[src/rtl/pipe_stage_reg.sv]
// pipe_stage_reg: parametrised pipeline boundary register.
// Carries a payload and a valid bit through DEPTH slices. It advances,
// inserts a bubble or holds, depending on the upstream and downstream
// bits of the shared stall vector. It also supports flush, reports
// occupancy and keeps a saturating bubble counter.
module pipe_stage_reg #(
  parameter int DATA_W        = 32,
  parameter int DEPTH         = 1,
  parameter int STALL_W       = 6,
  parameter int STAGE         = 3,
  parameter int CLEAR_PAYLOAD = 1,
  parameter int CNT_W         = 16
) (
  input  logic               clk,
  input  logic               rst,
  input  logic [STALL_W-1:0] stall,
  input  logic               flush,
  input  logic               in_valid,
  input  logic [DATA_W-1:0]  in_data,
  output logic               out_valid,
  output logic [DATA_W-1:0]  out_data,
  output logic [2:0]         occupancy,
  output logic [CNT_W-1:0]   bubble_cnt
);

  localparam bit CLR = (CLEAR_PAYLOAD != 0);

  // Slice state: index 0 is fed from the inputs, DEPTH-1 drives the outputs.
  logic [DEPTH-1:0]             r_valid;
  logic [DEPTH-1:0][DATA_W-1:0] r_data;
  logic [2:0]                   r_occ;
  logic [CNT_W-1:0]             r_bubble_cnt;

  logic [DEPTH-1:0]             w_valid_next;
  logic [DEPTH-1:0][DATA_W-1:0] w_data_next;
  logic [2:0]                   w_occ_next;
  logic                         w_advance;
  logic                         w_bubble;
  logic                         w_shift;
  logic                         w_cnt_max;
  logic                         w_unused_stall;

  // The upstream stall bit alone decides advance. The illegal combination
  // (upstream running, downstream stalled) is deliberately treated as advance.
  assign w_advance = ~stall[STAGE];
  assign w_bubble  = stall[STAGE] & ~stall[STAGE+1];
  assign w_shift   = w_advance | w_bubble;
  assign w_cnt_max = &r_bubble_cnt;

  // Only two bits of the shared stall vector matter to this boundary.
  assign w_unused_stall = ^stall;

  // Next-state for every slice: flush beats shift, and shift beats hold.
  always_comb begin
    w_valid_next = r_valid;
    w_data_next  = r_data;
    if (flush) begin
      w_valid_next = '0;
      if (CLR) begin
        w_data_next = '0;
      end
    end else if (w_shift) begin
      // Every slice after the first takes its predecessor. The last entry
      // is simply overwritten because downstream captured it this cycle.
      for (int i = DEPTH - 1; i >= 1; i--) begin
        w_valid_next[i] = r_valid[i-1];
        w_data_next[i]  = r_data[i-1];
      end
      if (w_advance) begin
        w_valid_next[0] = in_valid;
        w_data_next[0]  = in_data;
      end else begin
        w_valid_next[0] = 1'b0;
        if (CLR) begin
          w_data_next[0] = '0;
        end
      end
    end
  end

  // Occupancy is counted from next-state valids so that it tracks the slices in the same cycle.
  always_comb begin
    w_occ_next = '0;
    for (int i = 0; i < DEPTH; i++) begin
      w_occ_next = w_occ_next + {2'b00, w_valid_next[i]};
    end
  end

  // Slice and occupancy registers. Reset always zeroes the payload.
  always_ff @(posedge clk) begin
    if (rst) begin
      r_valid <= '0;
      r_data  <= '0;
      r_occ   <= '0;
    end else begin
      r_valid <= w_valid_next;
      r_data  <= w_data_next;
      r_occ   <= w_occ_next;
    end
  end

  // Bubble counter: counts genuine bubble cycles only and saturates at all-ones.
  always_ff @(posedge clk) begin
    if (rst) begin
      r_bubble_cnt <= '0;
    end else if (!flush && w_bubble && !w_cnt_max) begin
      r_bubble_cnt <= r_bubble_cnt + CNT_W'(1);
    end
  end

  assign out_valid  = r_valid[DEPTH-1];
  assign out_data   = r_data[DEPTH-1];
  assign occupancy  = r_occ;
  assign bubble_cnt = r_bubble_cnt;

endmodule

[config.mk]
export PLATFORM = ihp-sg13g2
export DESIGN_NAME = pipe_stage_reg
export DESIGN_NICKNAME = d
export VERILOG_FILES = /design/src/rtl/pipe_stage_reg.sv
export SDC_FILE = /design/constraint.sdc
export NUM_CORES = 1
export LEC_CHECK = 0
export BUFFER_PORTS_ARGS = -buffer_cell sg13g2_buf_2
export CAP_MARGIN = 5
export CORE_ASPECT_RATIO = 0.6
export CORE_MARGIN = 24
export CORE_UTILIZATION = 25
export CTS_CLUSTER_DIAMETER = 100
export DETAILED_ROUTE_END_ITERATION = 16
export GPL_TIMING_DRIVEN = 0
export PLACE_DENSITY_LB_ADDON = 0.25
export SETUP_SLACK_MARGIN = 0.15
export SYNTH_ARGS = -nofsm -noshare
export SYNTH_HDL_FRONTEND = slang
export SYNTH_SLANG_ARGS = --single-unit
[constraint.sdc]
create_clock -name clk -period 1.6 [get_ports clk]
set_input_delay 0.08 -clock clk [delete_from_list [all_inputs] [get_ports clk]]
set_output_delay 0.08 -clock clk [all_outputs]
set_load 0.05 [all_outputs]
==> impl_metrics.yaml, run 1 <==
setup_path:
  reg2reg_from: "bubble_cnt[0]$_SDFFE_PP0P_"
  r2r_slack_ps: 280
  critPathLaunch: "bubble_cnt[0]$_SDFFE_PP0P_"
  r2r-end: "bubble_cnt[14]$_SDFFE_PP0P_"
  worst_ep_required_time_ps: 1630
  end_kind: "flop"
  start_kind: "flop"
  reg2regPathDepth: 4
  worstPathArrival_ps: 1350
  crit_end: "bubble_cnt[14]$_SDFFE_PP0P_"
  crit_path_max_fanout: 7
  path_class: "flop to flop"
synth:
  synth.largest_area_cell: "dfrbpq_1"
  yosysSeqAreaShare_pct: 56.9
  postSynthAreaPerCell_um2: 16.5
  synth_most_common_cell: "dfrbpq_1"
  ys_seq_elements: 49
  ys_top_cells_by_area: "dfrbpq_1 (57%), a21oi_1 (9.7%), nand3_1 (8.6%)"
  yosysTopAreaCellShare_pct: 56.9
  postSynthCellCount: 255
  synth_area_um2: 4220
  ys.flop_type: "dfrbpq_1"
  ys_warn_count: 1
  netlist_top_cells_count: "dfrbpq_1 (49), a21oi_1 (45), nand3_1 (40), nand2_1 (35), buf_1 (19)"
  post_synth_num_cell_types: 23
place:
  port_buffers: 86
  hpwl_um: 9040
  gp_congestion: 0.528
clock_network:
  clkSlewWorstSetupHoldPaths_ps: 30
  clk_path_buf_depth: 2
  cts_setup_buffers: 0
  cts_hold_buf: 0
  clk-insertion-delay-late_ps: 180
  cts_sinks: 49
  cts_tree: "built"
  cts-buffers-inserted: 9
  h-tree-depth: 3
  clockRootBuffer: "buf_8"
  cts_resized: 0
power_and_ir_drop:
  powerDensity_nw_per_um2: 462
  vdd_drop_max_v: 0.00608
  total_leakage_power_nw: 645
sta:
  max_freq_mhz: 758
  final_max_slew_viol_count: 0
  setup_violations: 0
  tightest_slew_ps: 327
  fin_crit_sh_pct: 82.5
  hold_ws_ps: 76.2
  drv_fanout: 0
  fin_tns_setup_ps: 0
  final-hold-violation-count: 0
  rsz0062_at_grt: "false"
  skew_ps: 3.08
  max_slew_margin_pct: 87.0
  period_needed_ps: 1320
floorplanning:
  tapCellCount: 0
  core_um2: 15800
  dieWidth_um: 216
  io_pins: 94
  dieArea_um2: 32100
  start_util_pct: 26.6
  die_h_um: 149
  placementRows: 25
global_routing:
  grt_use_total_pct: 4.65
  grt_max_degree: 9
  overflow: 0
  first_global_vias: 2393
  grt_pass1_wl_um: 16100
  antenna_found_initial: 0
outcome:
  status: "finished clean"
route:
  drt-metal2-wl_um: 5370
  totalWireLength_um: 11100
  top_layer: "Metal4"
  dr.pass1.iters: 4
  avgViaCountPerCell: 5.15
  drc: 0
  wl_per_cell_um: 26.3
  via_count: 2175
  wl_metal4_um: 75
  drt-initial-drc-count: 134
  wl_metal3_um: 5670
  antenna_left: 0
final_layout:
  nets: 459
  drive_above_1_share_pct: 23.2
  syn_to_final_growth_pct: 35.9
  diodes: 0
run:
  maxCapViolations: 0
worst_hold_path:
  hold_class: "input port to flop"
==> kinds of logic (layout without fill, tap and decap cells) <==
| kind of cell | Yosys count | count (layout) | share of synthesized area (%) |
|---|---|---|---|
| DFF | 49 | 49 | 56.9 |
| buffers and inverters | 30 | 148 | 4.77 |
| other | 2 | 51 | 0.344 |
| and+or+nand+nor | 122 | 122 | 25.7 |
| muxes | 4 | 4 | 1.72 |
| AOI/OAI and AO/OA | 48 | 48 | 10.6 |
==> cell type report <==
class                   count  area, um2
plain buffers              20        147
clock buffers               9        212
clock inverters             7       38.1
fillers                  1072      10100
inverters                  10       54.4
multi-input cells         174       1610
flip-flops and latches     49       2400
tie cells                  51        370
repair buffers            102        896
==> report_power, final <==
group          switching, mW  internal [mW]
registers            0.00840           1.69
logic                  0.133         0.0597
clock network          0.332          0.427
==> cells in the final DEF, fill, tap and decap left out <==
| cell type | instances |
|---|---|
| a21oi_1 | 45 |
| a221oi_1 | 2 |
| and2_1 | 1 |
| and3_1 | 1 |
| and4_1 | 3 |
| buf_1 | 35 |
| buf_2 | 87 |
| buf_8 | 9 |
| dfrbpq_1 | 49 |
| inv_1 | 17 |
| mux2_1 | 4 |
| nand2_1 | 35 |
| nand3_1 | 40 |
| nand4_1 | 6 |
| nor2_1 | 9 |
| nor2b_1 | 8 |
| nor3_1 | 11 |
| nor4_1 | 3 |
| nor4_2 | 2 |
| o21ai_1 | 1 |
| or2_1 | 2 |
| or4_1 | 1 |
| tiehi | 49 |
| tielo | 2 |
==> stage by stage <==
| step | area, um2 | power, mW | setup slack, ps | util (%) | cells |
|---|---|---|---|---|---|
| 2_1_floorplan | 4570 | 1.82 | 321 | - | 304 |
| 3_3_place_gp | 5350 | 1.89 | 235 | 33.8 | 390 |
| 3_5_place_dp | 5470 | 1.90 | 226 | 34.6 | 406 |
| 4_1_cts | 5720 | 2.68 | 211 | 36.1 | 422 |
| 5_1_grt | 5730 | 2.75 | 170 | 36.2 | 422 |
| 6_report | 5730 | 2.65 | 281 | 36.2 | 422 |
==> sequential cells by signal (all words and copies together) (netlist names) <==
register and count:
bubble_cnt 16, occupancy 1, out_data 32
==> critical path, cell delays in order (launching register included) <==
cell	delay, ps
dfrbpq_1	240
nand4_1	260
nor4_2	320
nand3_1	150
a221oi_1	190
==> per-layer routing <==
metal / up-vias / global-route usage [%]
Metal1: 1208 / -
Metal2: 955 / 9.78
Metal3: 12 / 8.86
Metal4: 0 / 0
Metal5: - / 0
==> worst min-delay path by stage <==
stage	end	slack, ps	cells past startpoint	start
4_1_cts	out_data[3]$_SDFFE_PP0P_	60	3	in_data[3]
5_1_grt	out_data[8]$_SDFFE_PP0P_	60	3	in_data[8]
6_report	out_data[30]$_SDFFE_PP0P_	80	3	in_data[30]
2_1_floorplan	out_data[30]$_SDFFE_PP0P_	190	2	in_data[30]
3_5_place_dp	out_data[3]$_SDFFE_PP0P_	260	3	in_data[3]
3_3_place_gp	out_data[30]$_SDFFE_PP0P_	250	3	in_data[30]
(Power assumes the default switching activity.)
==> run 2, diff against run 1 <==
- ABC_AREA: default -> 1
- clock period: 1.6 -> 1.1 ns (I/O delays scaled with it)
==> run 2 against run 1 <==
  * The run now ends with negative setup slack unresolved
  * Worst hold slack got worse by 8.7 ps
  * Flip-flop and latch count unchanged
  * Register-to-register slack got worse by 880 ps
  * Area after synthesis decreased by 5.3%
  * Critical endpoint is now bubble_cnt[3]$_SDFFE_PP0P_
  * Synthesized cell count decreased by 9.8%
  * Highest routed layer unchanged
  * Clock power increased by 45%
  * Cell count increased by 2.4%
  * Combinational power increased by 56%
  * Sequential share of layout area decreased by 1.2 points
  * Routed wire length decreased by 1.2%
  * Global-route usage increased by 0.15 points
==> impl_metrics.yaml, run 2 <==
setup_path:
  end_kind: "flop"
  r2r_slack_ps: -600
  crit_path_max_fanout: 2
  start_kind: "flop"
  worst_ep_required_time_ps: 1160
  worstPathArrival_ps: 1750
  path_class: "flop to flop"
global_routing:
  grt_max_degree: 9
  overflow: 0
  grt_use_total_pct: 4.80
  grt_pass1_wl_um: 16100
  first_global_vias: 2323
  antenna_found_initial: 0
synth:
  ys_seq_elements: 49
  yosysTopAreaCellShare_pct: 60.1
  synthMuxAreaShare_pct: 0
  synth_most_common_cell: "dfrbpq_1"
  ys_warn_count: 1
  postSynthCellCount: 230
  post_synth_num_cell_types: 24
  synth_xor_area_share_pct: 1.82
  postSynthAreaPerCell_um2: 17.4
  synthSimpleGateAreaFrac_pct: 19.3
  synth_comb_area_leader: "simple AND/OR/NAND/NOR gates"
  yosysSeqAreaShare_pct: 60.1
  synth-compound-area-share_pct: 12.4
  ys_top_cells_by_area: "dfrbpq_1 (60%), a22oi_1 (9.0%), nor2_1 (7.5%)"
  synth_area_um2: 3990
  synth.largest_area_cell: "dfrbpq_1"
  netlist_top_cells_count: "dfrbpq_1 (49), nor2_1 (41), a22oi_1 (33), nand2_1 (22), inv_1 (15)"
  ys.flop_type: "dfrbpq_1"
worst_hold_path:
  hold_class: "input port to flop"
sta:
  drv_fanout: 0
  skew_ps: 1.40
  setup_ws_ps: -597
  rsz0062_at_grt: "true"
  hold_ws_ps: 67.5
  fin_crit_sh_pct: 154
  max_slew_margin_pct: 82.4
  period_needed_ps: 1700
  setup_violations: 16
  fin_tns_setup_ps: -6780
  max_freq_mhz: 589
  final_max_slew_viol_count: 0
  final-hold-violation-count: 0
  tightest_slew_ps: 440
power_and_ir_drop:
  powerDensity_nw_per_um2: 655
  vdd_drop_max_v: 0.00335
  total_leakage_power_nw: 614
  finalPower_mw: 3.88
outcome:
  violations: "negative setup slack"
  status: "complete, but fails checks"
route:
  wl_per_cell_um: 25.4
  totalWireLength_um: 11000
  drt-metal2-wl_um: 5420
  via_count: 2111
  dr.pass1.iters: 4
  drt-initial-drc-count: 106
  avgViaCountPerCell: 4.89
  wl_metal4_um: 136
  wl_metal3_um: 5430
  antenna_left: 0
  drc: 0
final_layout:
  nets: 469
  mostFrequentLayoutCells: "buf_2 (94), buf_1 (53), tiehi (49)"
  fin_cells: 432
  fillers: 1004
  post-route-util_pct: 38.5
  syn_to_final_growth_pct: 48.1
  drive_above_1_share_pct: 32.6
  multiInputGateArea_um2: 1410
  regArea_um2: 2410
  final_cell_area_um2: 5910
  diodes: 0
  largest_reg_flops: 32
  final_common_cell: "buf_2"
place:
  hpwl_um: 8460
  dp.cells: 378
  placed_area_um2: 5240
  dp_slack_ps: -770
  port_buffers: 86
  gp_congestion: 0.550
floorplanning:
  die_h_um: 146
  dieArea_um2: 30800
  io_pins: 94
  core_um2: 15400
  tapCellCount: 0
  placementRows: 25
  start_util_pct: 26.0
  dieWidth_um: 211
clock_network:
  cts_sinks: 49
  cts-buffers-inserted: 9
  clkSlewWorstSetupHoldPaths_ps: 30
  clk_path_buf_depth: 2
  clk-insertion-delay-late_ps: 180
  clockRootBuffer: "buf_8"
  cts_tree: "built"
  h-tree-depth: 3
run:
  maxCapViolations: 0
==> run 2: cell count changes after synthesis, moves of 6 or more <==
cell	before	now
nand3_1	40	12
nor3_1	11	5
a22oi_1	0	33
buf_1	19	13
nor2_1	9	41
a21oi_1	45	12
nand2_1	35	22
nor2b_1	8	1
==> run 2: where the power goes <==
part	internal (mW)	switching, mW
combinational	0.104	0.197
clock	0.622	0.481
sequential	2.46	0.0130
total	3.18	0.691
==> run 2: worst paths after layout <==
path                                    from                          to  cells past startpoint
setup reg to reg  bubble_cnt[0]$_SDFFE_PP0P_  bubble_cnt[3]$_SDFFE_PP0P_                     21
setup / recovery  bubble_cnt[0]$_SDFFE_PP0P_  bubble_cnt[3]$_SDFFE_PP0P_                     21
hold reg to reg   bubble_cnt[3]$_SDFFE_PP0P_  bubble_cnt[3]$_SDFFE_PP0P_                      2
hold / removal                           rst  bubble_cnt[5]$_SDFFE_PP0P_                      3
==> run 2: repair_timing <==
action,CTS,global route
endpoints found under the setup margin,40,40
gates resized for setup,20,13
setup buffers,37,1
pin swaps,18,13
cloned,0,0
hold buffers,0,0
==> run 2: cell type report <==
| class | count | share of cell area [%] |
|---|---|---|
| Buffer | 17 | 2.58 |
| Clock buffer | 9 | 3.59 |
| Clock inverter | 7 | 0.644 |
| Inverter | 16 | 1.53 |
| Multi-Input combinational cell | 146 | 23.8 |
| Sequential cell | 49 | 40.7 |
| Tie cell | 51 | 6.26 |
| Timing Repair Buffer | 137 | 20.9 |
==> run 2: cell families (layout without fill, tap and decap cells) <==
logic type      Yosys count  after routing
flops                    49             49
buf+inv                  33            186
compound gates           47             47
xor+xnor                  5              5
other cells               2             51
simple gates             94             94
==> run 2: metal layers <==
| metal | global-route usage, % | part of all wire, % | up-vias |
|---|---|---|---|
| Metal5 | 0 | 0 | - |
| Metal4 | 0 | 1.2 | 0 |
| Metal3 | 8.81 | 49 | 32 |
| Metal2 | 10.5 | 49 | 917 |
| Metal1 | - | - | 1162 |
==> run 2: critical path, stage by stage (launching register included) <==
cell and delay [ps]:
dfrbpq_2 190, nand2_2 60, buf_1 70, buf_1 60
buf_1 60, buf_1 60, buf_1 60, buf_1 60
buf_1 60, buf_1 60, buf_1 60, buf_1 60
buf_1 60, buf_1 60, buf_1 60, buf_1 60
buf_1 60, buf_1 60, buf_2 80, nor3_2 110
a21oi_2 90, nor2_2 60
==> run 3, diff against run 2 <==
- CAP_MARGIN: 5 -> default
- clock period: 1.1 -> 1.6 ns (I/O delays scaled with it)
==> run 3 against run 2 <==
  * The flow now finishes without violations
  * Non-clock buffer count decreased by 26
  * Clock skew rose by 2.3 ps
  * Utilization is 1.9 points lower
  * Sequential power decreased by 31%
  * Maximum frequency grew 8.4%
  * Register-to-register slack better by 630 ps
  * Power fell by 31%
  * Flip-flop and latch count is the same
  * Die area unchanged
  * Critical path type unchanged
==> impl_metrics.yaml, run 3 (synthesized netlist as in run 2, its figures left out) <==
final_layout:
  final_cell_area_um2: 5630
  largest_reg_flops: 32
  diodes: 0
  nets: 443
  final_common_cell: "buf_2"
  fillers: 1037
  syn_to_final_growth_pct: 41.0
  drive_above_1_share_pct: 29.8
  regArea_um2: 2410
  mostFrequentLayoutCells: "buf_2 (89), tiehi (49), dfrbpq_1 (45)"
  multiInputGateArea_um2: 1360
global_routing:
  grt_use_total_pct: 4.56
  antenna_found_initial: 0
  first_global_vias: 2213
  grt_max_degree: 9
  grt_pass1_wl_um: 15300
  overflow: 0
power_and_ir_drop:
  powerDensity_nw_per_um2: 472
  finalPower_mw: 2.66
  total_leakage_power_nw: 626
  vdd_drop_max_v: 0.00450
sta:
  final-hold-violation-count: 0
  setup_ws_ps: 34.0
  max_slew_margin_pct: 81.3
  fin_crit_sh_pct: 97.9
  tightest_slew_ps: 468
  drv_fanout: 0
  max_freq_mhz: 639
  period_needed_ps: 1570
  skew_ps: 3.74
  final_max_slew_viol_count: 0
  rsz0062_at_grt: "true"
  setup_violations: 0
  hold_ws_ps: 16.1
floorplanning:
  core_um2: 15400
  dieWidth_um: 211
  die_h_um: 146
  placementRows: 25
  io_pins: 94
  tapCellCount: 0
  start_util_pct: 26.0
  dieArea_um2: 30800
clock_network:
  h-tree-depth: 3
  cts_sinks: 49
  clk-insertion-delay-late_ps: 180
  cts_hold_buf: 0
  clk_path_buf_depth: 2
  clkSlewWorstSetupHoldPaths_ps: 30
  cts-buffers-inserted: 9
  cts_tree: "built"
  clockRootBuffer: "buf_8"
route:
  drc: 0
  antenna_left: 0
  totalWireLength_um: 10400
  wl_per_cell_um: 25.6
  dr.pass1.iters: 4
  avgViaCountPerCell: 5.08
  via_count: 2064
  drt-initial-drc-count: 123
place:
  hpwl_um: 8310
  dp_slack_ps: -311
  gp_congestion: 0.539
  placed_area_um2: 5230
  port_buffers: 86
setup_path:
  reg2regPathDepth: 13
  end_kind: "flop"
  start_kind: "flop"
  worstPathArrival_ps: 1630
  crit_path_max_fanout: 8
  path_class: "flop to flop"
  worst_ep_required_time_ps: 1660
  r2r_slack_ps: 30
outcome:
  status: "finished clean"
worst_hold_path:
  hold_class: "input port to flop"
  hold_depth: 2
run:
  maxCapViolations: 0
==> run 3: worst paths after layout <==
check / from / end
setup / recovery: bubble_cnt[1]$_SDFFE_PP0P_ / bubble_cnt[5]$_SDFFE_PP0P_
setup reg to reg: bubble_cnt[1]$_SDFFE_PP0P_ / bubble_cnt[5]$_SDFFE_PP0P_
hold reg to reg: bubble_cnt[3]$_SDFFE_PP0P_ / bubble_cnt[3]$_SDFFE_PP0P_
hold / removal: rst / bubble_cnt[0]$_SDFFE_PP0P_
==> run 3: where the power goes <==
group          switching [mW]  internal, mW
sequential            0.00905          1.69
combinational           0.133        0.0674
clock                   0.329         0.427
total                   0.471          2.18
==> run 3: per-stage QoR <==
step	setup TNS, ps	utilization (%)	std cells
after floorplan	0	-	279
after global placement	-724	33.4	365
after detailed placement	-2720	34.0	378
after CTS	-102	36.5	406
after global routing	-844	36.6	406
final	0	36.6	406
==> run 3: final cells by class <==
type                    instances  share of cell area, %
flip-flops and latches         49                   42.8
tie cells                      51                   6.57
clock inverters                 7                  0.677
clock buffers                   9                   3.77
inverters                      16                   1.58
multi-input cells             146                   24.2
plain buffers                  17                   2.67
repair buffers                111                   17.8
==> run 3: repair_timing <==
item,4_1_cts,5_1_grt
cloned,0,0
hold endpoints to repair,0,0
resized for setup,6,4
pin swaps,12,8
endpoints found under the setup margin,16,16
setup buffers,12,0
==> run 3: per-layer routing <==
metal / track usage, % / share of wire (%) / routed length [um]
Metal2: 9.77 / 47 / 4920
Metal5: 0 / 0 / 0
Metal3: 8.58 / 52 / 5420
Metal4: 0 / 0.63 / 66
==> run 3: worst max-delay path: stages, from the launching register on <==
cell and delay (ps):
dfrbpq_2 190, nand2_2 60, nor3_2 110, nand4_1 110
buf_2 110, nor3_2 90, nand3_1 150, nor3_2 110
nand3_1 110, buf_4 110, buf_8 80, buf_16 70
a21oi_2 50, and2_1 100
